==> config.mk <==
export PLATFORM = ihp-sg13g2
export DESIGN_NAME = regfile_ctrl
export DESIGN_NICKNAME = d
export VERILOG_FILES = /design/src/rtl/regfile_ctrl_pkg.sv /design/src/rtl/regfile_ctrl.sv
export SDC_FILE = /design/constraint.sdc
export NUM_CORES = 1
export LEC_CHECK = 0
export BUFFER_PORTS_ARGS = -buffer_cell sg13g2_buf_2
export CORE_MARGIN = 17
export CORE_UTILIZATION = 52
export CTS_CLUSTER_SIZE = 8
export DETAILED_ROUTE_END_ITERATION = 6
export PLACE_DENSITY = 0.81
export SYNTH_ARGS = -nofsm -noshare
export SYNTH_HDL_FRONTEND = slang
export SYNTH_SLANG_ARGS = --single-unit
==> constraint.sdc <==
create_clock -name clk -period 1.4 [get_ports clk]
set_clock_uncertainty 0.1 [all_clocks]
set_input_delay 0.21 -clock clk [delete_from_list [all_inputs] [get_ports clk]]
set_output_delay 0.21 -clock clk [all_outputs]
set_load 0.03 [all_outputs]
==> src/rtl/regfile_ctrl_pkg.sv <==
// Shared command opcodes and controller state encoding for the register-file
// access sequencer.
package regfile_ctrl_pkg;

    typedef enum logic [1:0] {
        OP_WRITE = 2'b00,
        OP_READ  = 2'b01,
        OP_DUMP  = 2'b10,
        OP_CLEAR = 2'b11
    } op_e;

    typedef enum logic [2:0] {
        ST_IDLE      = 3'd0,
        ST_WR        = 3'd1,
        ST_RD        = 3'd2,
        ST_RESP      = 3'd3,
        ST_DUMP_RD   = 3'd4,
        ST_DUMP_RESP = 3'd5,
        ST_CLR       = 3'd6
    } state_e;

endpackage

==> src/rtl/regfile_ctrl.sv <==
// Command sequencer on the master side of the dual-read register file:
// write / read / dump / clear commands in, read responses out.
//
// state        | meaning
// -------------+----------------------------------------------------------
// ST_IDLE      | cmd_ready high, waiting for a command
// ST_WR        | single write cycle (suppressed for address 0)
// ST_RD        | read ports driven, data captured at end of second cycle
// ST_RESP      | read response held until rsp_ready
// ST_DUMP_RD   | read pair (idx, idx+1)
// ST_DUMP_RESP | dump pair response held until rsp_ready
// ST_CLR       | zeroing addresses 1..DEPTH-1, one per cycle
module regfile_ctrl
    import regfile_ctrl_pkg::*;
#(
    parameter int N = 4,
    parameter int W = 8
) (
    input  logic         clk,
    input  logic         rst_n,
    input  logic         cmd_valid,
    output logic         cmd_ready,
    input  logic [1:0]   cmd_op,
    input  logic [N-1:0] cmd_addr,
    input  logic [N-1:0] cmd_addr2,
    input  logic [W-1:0] cmd_data,
    output logic         rsp_valid,
    input  logic         rsp_ready,
    output logic [W-1:0] rsp_data1,
    output logic [W-1:0] rsp_data2,
    output logic [N-1:0] rsp_addr,
    output logic         rsp_last,
    output logic         busy,
    output logic         rf_we,
    output logic [N-1:0] rf_addr_rd,
    output logic [W-1:0] rf_data_in,
    output logic [N-1:0] rf_addr_rs1,
    output logic [N-1:0] rf_addr_rs2,
    input  logic [W-1:0] rf_rs1,
    input  logic [W-1:0] rf_rs2
);

    localparam int           DEPTH     = 1 << N;
    localparam logic [N-1:0] LAST_PAIR = N'(DEPTH - 2);
    localparam logic [N-1:0] LAST_ADDR = '1;

    state_e       state_q;
    logic         cmd_ready_q;
    logic         rd_phase_q;
    logic [N-1:0] idx_q;
    logic         rsp_valid_q;
    logic [W-1:0] rsp_data1_q;
    logic [W-1:0] rsp_data2_q;
    logic [N-1:0] rsp_addr_q;
    logic         rsp_last_q;
    logic         rf_we_q;
    logic [N-1:0] rf_addr_rd_q;
    logic [W-1:0] rf_data_in_q;
    logic [N-1:0] rf_addr_rs1_q;
    logic [N-1:0] rf_addr_rs2_q;

    always_ff @(posedge clk or negedge rst_n) begin
        if (!rst_n) begin
            state_q       <= ST_IDLE;
            cmd_ready_q   <= 1'b0;
            rd_phase_q    <= 1'b0;
            idx_q         <= '0;
            rsp_valid_q   <= 1'b0;
            rsp_data1_q   <= '0;
            rsp_data2_q   <= '0;
            rsp_addr_q    <= '0;
            rsp_last_q    <= 1'b0;
            rf_we_q       <= 1'b0;
            rf_addr_rd_q  <= '0;
            rf_data_in_q  <= '0;
            rf_addr_rs1_q <= '0;
            rf_addr_rs2_q <= '0;
        end else begin
            case (state_q)
                ST_IDLE: begin
                    if (cmd_valid && cmd_ready_q) begin
                        cmd_ready_q <= 1'b0;
                        case (op_e'(cmd_op))
                            OP_WRITE: begin
                                state_q      <= ST_WR;
                                rf_we_q      <= (cmd_addr != '0);
                                rf_addr_rd_q <= cmd_addr;
                                rf_data_in_q <= cmd_data;
                            end
                            OP_READ: begin
                                state_q       <= ST_RD;
                                rd_phase_q    <= 1'b0;
                                rf_addr_rs1_q <= cmd_addr;
                                rf_addr_rs2_q <= cmd_addr2;
                            end
                            OP_DUMP: begin
                                state_q       <= ST_DUMP_RD;
                                rd_phase_q    <= 1'b0;
                                idx_q         <= '0;
                                rf_addr_rs1_q <= '0;
                                rf_addr_rs2_q <= N'(1);
                            end
                            OP_CLEAR: begin
                                state_q      <= ST_CLR;
                                rf_we_q      <= 1'b1;
                                rf_addr_rd_q <= N'(1);
                                rf_data_in_q <= '0;
                            end
                        endcase
                    end else begin
                        cmd_ready_q <= 1'b1;
                    end
                end

                ST_WR: begin
                    state_q      <= ST_IDLE;
                    cmd_ready_q  <= 1'b1;
                    rf_we_q      <= 1'b0;
                    rf_addr_rd_q <= '0;
                    rf_data_in_q <= '0;
                end

                // Read ports are held for two cycles so rsp_valid rises two
                // edges after the command is accepted.
                ST_RD, ST_DUMP_RD: begin
                    if (!rd_phase_q) begin
                        rd_phase_q <= 1'b1;
                    end else begin
                        rd_phase_q    <= 1'b0;
                        rsp_valid_q   <= 1'b1;
                        rsp_data1_q   <= rf_rs1;
                        rsp_data2_q   <= rf_rs2;
                        rsp_addr_q    <= rf_addr_rs1_q;
                        rsp_last_q    <= (state_q == ST_RD) || (idx_q == LAST_PAIR);
                        rf_addr_rs1_q <= '0;
                        rf_addr_rs2_q <= '0;
                        state_q       <= (state_q == ST_RD) ? ST_RESP : ST_DUMP_RESP;
                    end
                end

                ST_RESP, ST_DUMP_RESP: begin
                    if (rsp_ready) begin
                        rsp_valid_q <= 1'b0;
                        if (rsp_last_q) begin
                            state_q     <= ST_IDLE;
                            cmd_ready_q <= 1'b1;
                        end else begin
                            state_q       <= ST_DUMP_RD;
                            idx_q         <= idx_q + N'(2);
                            rf_addr_rs1_q <= idx_q + N'(2);
                            rf_addr_rs2_q <= idx_q + N'(3);
                        end
                    end
                end

                ST_CLR: begin
                    if (rf_addr_rd_q == LAST_ADDR) begin
                        state_q      <= ST_IDLE;
                        cmd_ready_q  <= 1'b1;
                        rf_we_q      <= 1'b0;
                        rf_addr_rd_q <= '0;
                    end else begin
                        rf_addr_rd_q <= rf_addr_rd_q + N'(1);
                    end
                end

                default: begin
                    state_q     <= ST_IDLE;
                    cmd_ready_q <= 1'b0;
                    rf_we_q     <= 1'b0;
                end
            endcase
        end
    end

    assign cmd_ready   = cmd_ready_q;
    assign busy        = (state_q != ST_IDLE);
    assign rsp_valid   = rsp_valid_q;
    assign rsp_data1   = rsp_data1_q;
    assign rsp_data2   = rsp_data2_q;
    assign rsp_addr    = rsp_addr_q;
    assign rsp_last    = rsp_last_q;
    assign rf_we       = rf_we_q;
    assign rf_addr_rd  = rf_addr_rd_q;
    assign rf_data_in  = rf_data_in_q;
    assign rf_addr_rs1 = rf_addr_rs1_q;
    assign rf_addr_rs2 = rf_addr_rs2_q;

endmodule

**After elaboration in Yosys (flattened, before gate mapping)**

Index checks and enable logic that the tools add are counted.
Widths: inputs -> output; s select.

- Mux-type cells: 45
- Equality and inequality tests: 21
- Add/sub/neg operators: 3
- Bitwise gates (word level): 2
- Reduce and logical (&&, ||, !) cells: 26

Operator list:

| operator | count |
|---|---|
| $mux 4 | 11 |
| $pmux 4 s3 | 3 |
| $pmux 4 s2 | 4 |
| $pmux 8 s2 | 2 |
| $pmux 3 s4 | 2 |
| $mux 3 | 6 |
| $ne 2x2->1 const B | 8 |
| $reduce_and 3->1 | 4 |
| $reduce_and 4->1 | 3 |
| $mux 1 | 11 |
| $eq 3x3->1 const B | 3 |
| $reduce_bool 3->1 | 3 |
| $add 4x2->4 const B | 2 |
| $eq 4x4->1 const B | 2 |
| $mux 8 | 1 |
| $reduce_bool 2->1 | 4 |
| $eq 3x2->1 const B | 2 |
| $ne 3x3->1 const B | 2 |
| $pmux 1 s2 | 3 |
| $reduce_and 6->1 | 1 |
| $reduce_or 2->1 | 3 |
| $pmux 1 s5 | 1 |
| $reduce_and 5->1 | 1 |
| $add 4x1->4 const B | 1 |
| 12 further kinds | 14 |

- Register bits after elaboration: 52

**Longest topological paths before layout**

Gate-level depths: netlist of run 1.

- Word-level depth: 5
- Depth in mapped cells: 7

**Worst setup path before layout of run 1**

No wires, ideal clock.

- Kind: reg-to-reg
- Start: register cmd_ready_q, in the netlist cmd_ready
- End: register state_q[2]
- Required time: 1.167 ns
- Slack: 0.242 ns
- Buffers on the path: 0
- Library setup time: 0.133 ns
- Stages on the path, launching flop included: 6
- Arrival time: 0.926 ns
- Path through: dfrbpq_1 nand2_2 and2_1 nor4_2 a21o_1 nand4_1

- Longest elaborated chain between the ends: 3

Ends and longest elaborated chain:

| what | line | source |
|---|---|---|
| start, declared | regfile_ctrl.sv:48 | `logic cmd_ready_q;` |
| start signal, assigned | regfile_ctrl.sv:65 | `cmd_ready_q <= 1'b0;` |
| start signal, assigned | regfile_ctrl.sv:82 | `cmd_ready_q <= 1'b0;` |
| start signal, assigned | regfile_ctrl.sv:111 | `cmd_ready_q <= 1'b1;` |
| $logic_and 1x1->1 | regfile_ctrl.sv:81 | `if (cmd_valid && cmd_ready_q) begin` |
| $ne 2x2->1 (no line) | -- |  |
| $reduce_and 4->1 (no line) | -- |  |
| end signal, assigned | regfile_ctrl.sv:137 | `state_q <= (state_q == ST_RD) ? ST_RESP : ST_DUMP_RESP;` |
| end, declared | regfile_ctrl.sv:47 | `state_e state_q;` |

Every way passes these cells.
A chain may end at the register's enable or synchronous reset.

**Worst setup path after layout of run 1**

- Start: register state_q[1]
- End: register state_q[2]

- Longest elaborated chain between the ends: 4
- Elaborated cells between the ends (all ways): 16
- Those cells by class: eq/ne: 9; mux: 3; reduce/logical: 4

Ends and longest elaborated chain:

| what | line |
|---|---|
| $eq 3x2->1 (tied with other cells) | regfile_ctrl.sv:79, regfile_ctrl.sv:137 |
| $mux 3 / $reduce_or 2->1 (equally long branches) | regfile_ctrl.sv:137, regfile_ctrl.sv:79 |
| $mux 3 / $ne 2x2->1 (equally long branches) | -- |
| $pmux 3 s4 / $reduce_and 4->1 (equally long branches) | -- |

Several ways; a longest one is shown, not always the timed one. The select of a mux whose other input is x is not followed.

==> results.txt, run 1 <==
----------------------------------------------------
[Cells and area]
  Fraction of final layout cells sized beyond drive strength 1 ... around 29%
  Utilization of the core after routing ... between 60% and 70%
  Post-Layout Inst Area ... between 5000 and 6000 um2
  Antenna diodes ... 0
  Number of nets in the layout ... roughly 400
  Filler cells ... between 400 and 500
  Layout overhead on the synthesized area ... 20.5%

[Setup path]
  CP Launch Type ... register
  Signal arrival time at the worst endpoint ... 1300 ps
  Required time worst endpoint ... roughly 1400 ps
  Critical path type ... register to register
  Peak fanout along the critical path ... 7
  Crit path capture type ... register

[Global routing]
  Pin count of the biggest net entering global routing ... 9
  Total overflow reported by the global router ... 0
  Via count of the first global-routing pass ... roughly 2,300
  GRT Overall Usage ... under 10%
  Number of antenna violations at the first check in global routing ... 0
  Wire length of the first global-routing pass ... 14,700 um

[Yosys]
  Share of the synthesized area in the top cell type ... 53.6%
  Distinct cells, synth ... 29
  Post-synthesis cell area ... 4660 um2
  Leading post-synthesis cells by cell area ... dfrbpq_1 54%, mux2_1 13%, nand2_1 5.4%
  Number of cells produced by synthesis ... 251
  Warnings, synthesis ... 1
  Average cell area after synthesis ... between 15 and 20 um2
  Number of flip-flops and latches in the synthesized netlist ... 51
  Cell with the most instances after synthesis ... dfrbpq_1
  Fraction of the yosys area taken by sequential cells ... between 50% and 60%
  Syn Nets ... 289
  Yosys top cell by area ... dfrbpq_1
  Dominant synthesized flop cell ... dfrbpq_1
  Most instantiated cells after synthesis ... 51 x dfrbpq_1, 35 x nand2_1, 34 x mux2_1, 24 x o21ai_1, 15 x nor2_1

[Power and ir drop]
  Power density normalized to cell area ... around 1100 nW/um2
  Net Sw Frac ... roughly a third
  Clock network power share ... about 9.1%
  Combinational share of power ... 40.2%
  Largest voltage drop on the vdd net ... just over 6000 uV
  Internal power ... between 0.004 and 0.005 W
  Net switching power ... 0.00199 W
  Share of power burned in registers ... slightly above 50%
  Leakage component of the power ... 212 nW

[STA]
  Fin. Hold Viols ... 0
  Final worst-path cycle share ... between 90% and 100%
  Worst Slack Setup Final ... between 100 and 150 ps
  Max-fanout violation count ... 0
  RSZ-0062 raised after global routing ... false
  Hold_ws ... around 45 ps
  Finish-stage setup viols ... 0
  Final count of pins violating max slew ... 0
  Least-Margin Pin Slew ... ~240 ps
  Headroom to the max-slew limit ... between 90% and 100%
  Total Neg Setup Slack ... 0 ps
  Final critical-path required period ... roughly 1300 ps
  Maximum clock rate ... approximately 0.77 GHz

[CTS]
  Number of buffers created by CTS ... 9
  Buffers from clock root to sink, at most ... 2
  Clk slew on worst S/H paths ... roughly 50 ps
  Depth of the CTS H-tree ... 3
  Clock insertion delay at the later pin of the skew report ... ~230 ps
  Clock root cell ... buf_4
  Setup fix buffers added after clock tree synthesis ... 0
  Clock sink total ... 51
  Post-CTS Hold Fix Bufs ... 0
  Clock tree from TritonCTS ... done

[Die]
  DIE HEIGHT ... ~130 um
  Number of top-level pins ... 83
  Die area ... about 17,000 um2
  Std-Cell Core Area ... 8530 um2
  Floorplan row count ... 24
  Inserted tap cell count ... 0
  Horiz. Die Dim ... between 100 and 150 um
  Starting utilization of the core area ... between 50% and 60%

[Placement]
  Setup Slack @ Placement ... between 50 and 60 ps
  HPWL after detailed placement ... between 7000 and 8000 um
  Placer congestion estimate ... between 0.4 and 0.5
  Cell area reported after detailed placement ... 5460 um2
  IO Port Bufs ... 82

[Drt]
  Overall routed net length ... between 9000 and 10,000 um
  Via count ... between 2,000 and 2,500
  Antenna Nets Post-Route ... 0
  DR DRC count ... 0
  First-pass iteration count of the detailed router ... 4
  WL per Instance ... 26.2 um
  Via-to-Cell Ratio ... 5.94
  Violation count after the first detailed-route iteration ... about 220

[Run status]
  Result of the run ... complete, no violations

[Flow run]
  Max cap viols ... 0

[Worst hold path]
  Min-delay worst type ... primary input to register

----------------------------------------------------
cells by family after synthesis:
logic type / Yosys count / synth area share, %
buf+inv: 20 / 4.75
simple gates: 93 / 16.8
compound gates: 49 / 10.4
flops: 51 / 53.6
xor+xnor: 4 / 1.24
mux: 34 / 13.2
path summary, 6_finish.rpt:
kind                               start              to  slack, ps  cells after the start
setup / recovery              state_q[1]      state_q[2]        110                      6
hold / removal               cmd_data[7]   rf_data_in[7]         50                      3
setup reg to reg              state_q[1]      state_q[2]        110                      6
hold reg to reg            rf_data_in[7]   rf_data_in[7]        190                      2
max in group asynchronous          rst_n  rf_addr_rs2[0]        710                      3
min in group asynchronous          rst_n    rsp_data1[2]        120                      1
through the flow:
stage | power, W | instances
after floorplan | 0.00494 | 251
after global placement | 0.00562 | 348
after detailed placement | 0.00567 | 348
after CTS | 0.00624 | 362
after global routing | 0.00653 | 362
final | 0.00621 | 362
worst max-delay path: stages (launching register included):
cell      delay, ps
dfrbpq_1        260
buf_1           130
nor2b_1         130
nor2b_1         100
nor4_2          170
a21o_1          170
nand4_1         110
layer usage:
| layer | wire length (um) | up-vias | global-route usage (%) |
|---|---|---|---|
| Metal1 | - | 1124 | - |
| Metal2 | 4760 | 964 | 19.7 |
| Metal3 | 4450 | 62 | 13.1 |
| Metal4 | 274 | 0 | 0.0577 |
| Metal5 | 0 | - | 0 |
power by group through the flow:
stage,Combinational [W],Sequential (W),Clock (W)
after floorplan,0.00131,0.00363,0
after CTS,0.00251,0.00315,0.000581
after global placement,0.00246,0.00316,0
after detailed placement,0.00250,0.00317,0
final,0.00250,0.00315,0.000562
after global routing,0.00270,0.00320,0.000630
sequential cells by signal (all words and copies together) (netlist names):
register and count:
rf_data_in 8, idx_q 3, rf_addr_rd 4, rf_we 1, rsp_valid 1, cmd_ready 1
rf_addr_rs2 4, rd_phase_q 1, rsp_data2 8, rsp_last 1, rsp_addr 4, state_q 3
rsp_data1 8, rf_addr_rs1 4
cell type report:
| class | instances | area (um2) | area share [%] |
|---|---|---|---|
| clock buffers | 9 | 131 | 2.32 |
| clock inverters | 5 | 27.2 | 0.484 |
| inverters | 9 | 50.8 | 0.904 |
| multi-input cells | 180 | 1950 | 34.6 |
| flip-flops and latches | 51 | 2500 | 44.4 |
| repair buffers | 108 | 969 | 17.2 |
timing repair:
action | CTS | global route
resized for setup | 0 | 3
endpoints found under the setup margin | 0 | 15
hold endpoints to repair | 0 | 0
layout by cell type (no fill, tap or decap), drive strengths merged:
cell type	count
buf	117
dfrbpq	51
nand2	37
mux2	34
o21ai	24
nor2	16
inv	14
a21oi	13
nor2b	11
nand3	8
and2	6
a21o	6
a22oi	5
nor3	5
nand4	4
nand2b	3
xor2	2
xnor2	2
nor4	2
or2	1
a221oi	1
Note: power is estimated with default switching activity, not from simulation.
==> run 2: changes to the inputs <==
--- a/config.mk
+++ b/config.mk
@@ -5,12 +5,12 @@
 export SDC_FILE = /design/constraint.sdc
 export NUM_CORES = 1
 export LEC_CHECK = 0
+export ABC_CLOCK_PERIOD_IN_PS = 1400
 export BUFFER_PORTS_ARGS = -buffer_cell sg13g2_buf_2
 export CORE_MARGIN = 17
-export CORE_UTILIZATION = 52
+export CORE_UTILIZATION = 35
 export CTS_CLUSTER_SIZE = 8
 export DETAILED_ROUTE_END_ITERATION = 6
-export PLACE_DENSITY = 0.81
 export SYNTH_ARGS = -nofsm -noshare
 export SYNTH_HDL_FRONTEND = slang
 export SYNTH_SLANG_ARGS = --single-unit
==> run 2 against run 1 <==
Non-clock buffer count grew 11. Power grew 0.47%. Global-route usage shrank 2.0 points. Sequential share of layout area shrank 0.47 points. Register-to-register slack gained 20 ps. Critical path depth is the same. Clock power grew 0.9%. Die area grew 35%. Fmax grew 1.4%. Utilization shrank 22 points. Highest routed layer unchanged.
==> results.txt, run 2 (synthesized netlist as in run 1, its figures left out) <==
----------------------------------------------------
[Run status]
  Result of the run ... complete, no violations (unchanged)

[Power and ir drop]
  Largest voltage drop on the vdd net ... 16,900 uV (was 6130 uV)
  Power density normalized to cell area ... 1100 nW/um2 (about the same)
  Leakage component of the power ... 484 nW (was 212 nW)
  Total power after layout ... 0.00624 W (was 0.00621 W)

[Die]
  Horiz. Die Dim ... 149 um (was 129 um)
  Floorplan row count ... 30 (was 24)
  DIE HEIGHT ... 149 um (was 129 um)
  Inserted tap cell count ... 0 (unchanged)
  Std-Cell Core Area ... 13,000 um2 (was 8530 um2)
  Number of top-level pins ... 83 (unchanged)
  Die area ... 22,300 um2 (was 16,600 um2)
  Starting utilization of the core area ... 35.9% (was 54.7%)

[CTS]
  Clock insertion delay at the later pin of the skew report ... 230 ps (about the same)
  Clock tree from TritonCTS ... done (unchanged)
  Number of buffers created by CTS ... 9 (unchanged)
  Buffers from clock root to sink, at most ... 2 (unchanged)
  Clk slew on worst S/H paths ... 50 ps (about the same)
  Post-CTS Hold Fix Bufs ... 0 (unchanged)
  Clock sink total ... 51 (unchanged)
  Clock root cell ... buf_4 (unchanged)
  Depth of the CTS H-tree ... 3 (unchanged)

[Placement]
  HPWL after detailed placement ... 8030 um (was 7680 um)
  Setup Slack @ Placement ... 86.9 ps (was 53.3 ps)
  Placer congestion estimate ... 0.499 (was 0.489)
  IO Port Bufs ... 82 (unchanged)
  Number of placed instances, taps included ... 354 (was 348)

[Setup path]
  Critical path type ... register to register (unchanged)
  CP Launch Type ... register (unchanged)
  Crit path capture type ... register (unchanged)
  Peak fanout along the critical path ... 8 (was 7)
  Required time worst endpoint ... 1400 ps (was 1410 ps)
  Signal arrival time at the worst endpoint ... 1270 ps (was 1300 ps)

[Drt]
  DR DRC count ... 0 (unchanged)
  Via-to-Cell Ratio ... 5.82 (was 5.94)
  WL per Instance ... 26.5 um (was 26.2 um)
  Violation count after the first detailed-route iteration ... 135 (was 215)
  Via count ... 2,169 (was 2,150)
  Overall routed net length ... 9870 um (was 9480 um)
  First-pass iteration count of the detailed router ... 4 (unchanged)
  Antenna Nets Post-Route ... 0 (unchanged)

[Global routing]
  Pin count of the biggest net entering global routing ... 9 (unchanged)
  Via count of the first global-routing pass ... 2,199 (was 2,273)
  Number of antenna violations at the first check in global routing ... 0 (unchanged)
  Total overflow reported by the global router ... 0 (unchanged)
  GRT Overall Usage ... 5.98% (was 8.03%)
  Wire length of the first global-routing pass ... 14,900 um (was 14,700 um)

[Cells and area]
  Fraction of final layout cells sized beyond drive strength 1 ... 27.9% (was 28.7%)
  Antenna diodes ... 0 (unchanged)
  Number of nets in the layout ... 408 (was 397)
  Layout overhead on the synthesized area ... 21.8% (was 20.5%)
  Utilization of the core after routing ... 43.7% (was 65.9%)
  Finished Layout Cells ... 373 (was 362)
  Most used cells in the layout excluding fill and tap cells ... 88 x buf_2, 51 x dfrbpq_1, 35 x nand2_1 (was 85 x buf_2, 51 x dfrbpq_1, 35 x nand2_1)
  Filler cells ... 808 (was 442)
  Most frequent standard cell in the layout excluding fill and tap cells ... buf_2 (unchanged)

[STA]
  Total Neg Setup Slack ... 0 ps (unchanged)
  Headroom to the max-slew limit ... 90.2% (was 90.6%)
  Final count of pins violating max slew ... 0 (unchanged)
  Maximum clock rate ... 0.783 GHz (was 0.772 GHz)
  Final worst-path cycle share ... 91.2% (was 92.5%)
  Max-fanout violation count ... 0 (unchanged)
  Final critical-path required period ... 1280 ps (was 1290 ps)
  Finish-stage setup viols ... 0 (unchanged)
  Fin. Hold Viols ... 0 (unchanged)
  Least-Margin Pin Slew ... 246 ps (was 236 ps)
  Worst Slack Setup Final ... 123 ps (was 105 ps)

[Flow run]
  Max cap viols ... 0 (unchanged)

[Worst hold path]
  Min-delay worst type ... primary input to register (unchanged)

----------------------------------------------------
==> run 2: critical path, stage by stage, from the launching register on <==
cell and delay [ps]:
dfrbpq_1 260, nor2_2 120, buf_1 120, a22oi_1 190
buf_2 180, nand2_1 70, o21ai_1 90
==> run 2: stage by stage <==
step,cell area [um2],hold slack [ps]
after floorplan,4660,207
after global placement,5480,172
after CTS,5640,31.6
after detailed placement,5480,177
final,5680,44.3
after global routing,5680,19.2
==> run 2: final cells by class <==
type | count | area, um2 | area share [%]
inverters | 9 | 49.0 | 0.862
repair buffers | 119 | 1030 | 18.1
clock buffers | 9 | 131 | 2.30
clock inverters | 5 | 27.2 | 0.479
flip-flops and latches | 51 | 2500 | 44.0
multi-input cells | 180 | 1950 | 34.2
==> run 2: metal layers <==
layer | global-route usage (%) | routed length [um] | part of all wire (%) | vias to the layer above
Metal5 | 0 | 0 | 0 | -
Metal4 | 0 | 193 | 2.0 | 0
Metal3 | 9.88 | 4620 | 47 | 38
Metal2 | 14.5 | 5060 | 51 | 981
Metal1 | - | - | - | 1150
==> run 2: report_power, final <==
| group | switching [W] | internal (W) | total, W |
|---|---|---|---|
| sequential | 0.000274 | 0.00286 | 0.00314 |
| clock | 0.000319 | 0.000248 | 0.000567 |
| combinational | 0.00142 | 0.00112 | 0.00253 |
==> run 2: path summary, 6_finish.rpt <==
check	startpoint	endpoint	slack (ps)	depth (start not counted)
max	state_q[2]	rf_data_in[3]	120	6
min	cmd_data[4]	rf_data_in[4]	40	3
max reg2reg	state_q[2]	rf_data_in[3]	120	6
min reg2reg	rf_data_in[1]	rf_data_in[1]	190	2
max in group asynchronous	rst_n	rsp_data1[6]	650	3
min in group asynchronous	rst_n	rsp_data2[2]	120	1
==> run 2: repair_timing <==
| item | in CTS | in global routing |
|---|---|---|
| endpoints found under the hold margin | 0 | 0 |
| gates resized for setup | 0 | 1 |
| endpoints found under the setup margin | 0 | 10 |
| setup buffers | 0 | 5 |
==> run 3: changes to the inputs <==
--- a/config.mk
+++ b/config.mk
@@ -7,10 +7,10 @@
 export LEC_CHECK = 0
 export ABC_CLOCK_PERIOD_IN_PS = 1400
 export BUFFER_PORTS_ARGS = -buffer_cell sg13g2_buf_2
-export CORE_MARGIN = 17
 export CORE_UTILIZATION = 35
 export CTS_CLUSTER_SIZE = 8
 export DETAILED_ROUTE_END_ITERATION = 6
+export PLACE_DENSITY = 0.58
 export SYNTH_ARGS = -nofsm -noshare
 export SYNTH_HDL_FRONTEND = slang
 export SYNTH_SLANG_ARGS = --single-unit
==> run 3 against run 2 <==
Worst hold slack worse by 5.9 ps. Combinational power increased by 3%. Largest power group unchanged. Non-clock buffer count is 3 lower. Setup slack worse by 36 ps. Sequential share of layout area down 0.28 points. Clock power about the same. Critical path depth down 2. Critical path type is now register to primary output. Die area is 1.3% higher. Clock-buffer cell count is the same. Final cell count is 0.80% lower. Register-to-register slack improved by 40 ps.
==> results.txt, run 3 (synthesized netlist as in run 1, its figures left out) <==
----------------------------------------------------
[STA]
  Final critical-path required period ... 1310 ps (was 1280 ps)
  Headroom to the max-slew limit ... 88.6% (was 90.2%)
  Fin. Hold Viols ... 0 (unchanged)
  RSZ-0062 raised after global routing ... false
  Final count of pins violating max slew ... 0 (unchanged)
  Final worst-path cycle share ... 93.8% (was 91.2%)
  Total Neg Setup Slack ... 0 ps (unchanged)
  Max-fanout violation count ... 0 (unchanged)
  Finish-stage setup viols ... 0 (unchanged)
  Maximum clock rate ... 0.762 GHz (was 0.783 GHz)
  Least-Margin Pin Slew ... 285 ps (was 246 ps)

[Power and ir drop]
  Total power after layout ... 0.00631 W (was 0.00624 W)
  Power density normalized to cell area ... 1100 nW/um2 (about the same)
  Share of power burned in registers ... 49.8% (was 50.3%)
  Combinational share of power ... 41.2% (was 40.6%)
  Largest voltage drop on the vdd net ... 13,100 uV (was 16,900 uV)
  Leakage component of the power ... 484 nW (about the same)
  Net switching power ... 0.00201 W (about the same)
  Clock network power share ... 9.0% (was 9.1%)
  Net Sw Frac ... 31.8% (was 32.2%)
  Internal power ... 0.00430 W (was 0.00423 W)

[CTS]
  Number of buffers created by CTS ... 9 (unchanged)
  Depth of the CTS H-tree ... 3 (unchanged)
  Buffers from clock root to sink, at most ... 2 (unchanged)
  Clock sink total ... 51 (unchanged)
  Clock insertion delay at the later pin of the skew report ... 230 ps (about the same)
  Clk slew on worst S/H paths ... 50 ps (about the same)
  Clock root cell ... buf_4 (unchanged)
  Post-CTS Hold Fix Bufs ... 0 (unchanged)
  Clock tree from TritonCTS ... done (unchanged)

[Drt]
  Antenna Nets Post-Route ... 0 (unchanged)
  WL per Instance ... 26.7 um (was 26.5 um)
  Overall routed net length ... 9870 um (about the same)
  Via count ... 2,106 (was 2,169)
  Metal3 WL post-DR ... 4540 um (was 4620 um)
  Metal2 WL ... 5220 um (was 5060 um)
  Violation count after the first detailed-route iteration ... 139 (was 135)
  Via-to-Cell Ratio ... 5.69 (was 5.82)
  Metal4 layer wire length in the routed design ... 116 um (was 193 um)
  First-pass iteration count of the detailed router ... 4 (unchanged)
  Highest metal used ... Metal4 (unchanged)
  DR DRC count ... 0 (unchanged)

[Die]
  Number of top-level pins ... 83 (unchanged)
  Std-Cell Core Area ... 13,000 um2 (unchanged)
  Floorplan row count ... 30 (unchanged)
  Starting utilization of the core area ... 35.9% (unchanged)
  Inserted tap cell count ... 0 (unchanged)
  Horiz. Die Dim ... 150 um (was 149 um)
  Die area ... 22,600 um2 (was 22,300 um2)
  DIE HEIGHT ... 150 um (was 149 um)

[Placement]
  IO Port Bufs ... 82 (unchanged)
  HPWL after detailed placement ... 7960 um (was 8030 um)
  Placer congestion estimate ... 0.496 (was 0.499)

[Cells and area]
  Fraction of final layout cells sized beyond drive strength 1 ... 29.2% (was 27.9%)
  Most used cells in the layout excluding fill and tap cells ... 84 x buf_2, 49 x dfrbpq_1, 35 x nand2_1 (was 88 x buf_2, 51 x dfrbpq_1, 35 x nand2_1)
  Most frequent standard cell in the layout excluding fill and tap cells ... buf_2 (unchanged)
  Antenna diodes ... 0 (unchanged)
  Layout overhead on the synthesized area ... 22.8% (was 21.8%)
  Number of nets in the layout ... 405 (was 408)

[Run status]
  Result of the run ... complete, no violations (unchanged)

[Setup path]
  CP Launch Type ... register (unchanged)
  Worst path bufs/invs ... 2 (unchanged)
  Signal arrival time at the worst endpoint ... 1000 ps (was 1270 ps)
  Beginning of the critical path ... state_q[2] (unchanged)
  Worst reg2reg path startpoint ... state_q[0] (was state_q[2])
  Critical path type ... register to primary output (was register to register)
  Peak fanout along the critical path ... 8 (unchanged)
  CP max stage cell ... dfrbpq_2 (was dfrbpq_1)
  Critical Path Max Stage Delay ... 230 ps (was 260 ps)
  Crit path capture type ... primary output (was register)
  Cells along the critical path ... nor2_2 > buf_1 > nand2_1 > buf_2 (was nor2_2 > buf_1 > a22oi_1 > buf_2 > nand2_1 > o21ai_1)
  Required time worst endpoint ... 1090 ps (was 1400 ps)
  Cell type group with the largest total delay on the critical path ... buffers and inverters (unchanged)

[Global routing]
  Wire length of the first global-routing pass ... 14,600 um (was 14,900 um)
  Number of antenna violations at the first check in global routing ... 0 (unchanged)
  Pin count of the biggest net entering global routing ... 9 (unchanged)
  GRT Overall Usage ... 5.93% (was 5.98%)
  Via count of the first global-routing pass ... 2,188 (was 2,199)
  Total overflow reported by the global router ... 0 (unchanged)

[Flow run]
  Max cap viols ... 0 (unchanged)

[Worst hold path]
  Min-delay worst type ... primary input to register (unchanged)
  Hold_sp ... cmd_data[6] (was cmd_data[4])

----------------------------------------------------
run 3: worst paths after layout:
check                                 to  slack, ps  cells after the start
max                                 busy         90                      4
min                        rf_data_in[6]         40                      3
max reg2reg                 rsp_data2[5]        160                      4
min reg2reg                rf_data_in[0]        190                      2
max in group asynchronous   rsp_data1[0]        720                      3
min in group asynchronous  rf_data_in[5]        100                      1
run 3: power by group through the flow:
stage / logic, W / clock network (W) / registers (W)
3_5_place_dp: 0.00260 / 0 / 0.00318
2_1_floorplan: 0.00131 / 0 / 0.00363
6_report: 0.00260 / 0.000570 / 0.00314
3_3_place_gp: 0.00260 / 0 / 0.00317
4_1_cts: 0.00262 / 0.000593 / 0.00315
5_1_grt: 0.00281 / 0.000646 / 0.00321
run 3: worst reg2reg max path, delay by kind of cell, from the launching register on:
kind | cells | stage delay (ps)
and+or+nand+nor | 2 | 430
DFF | 1 | 260
muxes | 1 | 170
buffers and inverters | 1 | 160
run 3: what timing repair did:
action                     4_1_cts  5_1_grt
gates resized for setup          0        2
setup endpoints to repair        0        1
setup buffers                    0        3
run 3: through the flow:
stage | hold WS, ps | cell area (um2) | instances | utilization, % | setup WS (ps)
2_1_floorplan | 207 | 4660 | 251 | - | 242
3_3_place_gp | 175 | 5540 | 353 | 42.6 | 139
3_5_place_dp | 177 | 5540 | 353 | 42.6 | 87.7
4_1_cts | 25.0 | 5700 | 367 | 43.8 | 9.57
5_1_grt | 0.167 | 5730 | 370 | 44.0 | 3.69
6_report | 38.4 | 5730 | 370 | 44.0 | 86.8
run 3: cell type report:
cell class,count,area (um2)
repair buffers,116,1070
fillers,814,7280
flip-flops and latches,51,2500
inverters,9,49.0
multi-input cells,180,1950
clock buffers,9,131
clock inverters,5,27.2
run 3: routing by layer:
layer	up-vias	GRT usage, %
Metal1	1144	-
Metal2	933	14.9
Metal3	29	9.44
Metal4	0	0
Metal5	-	0
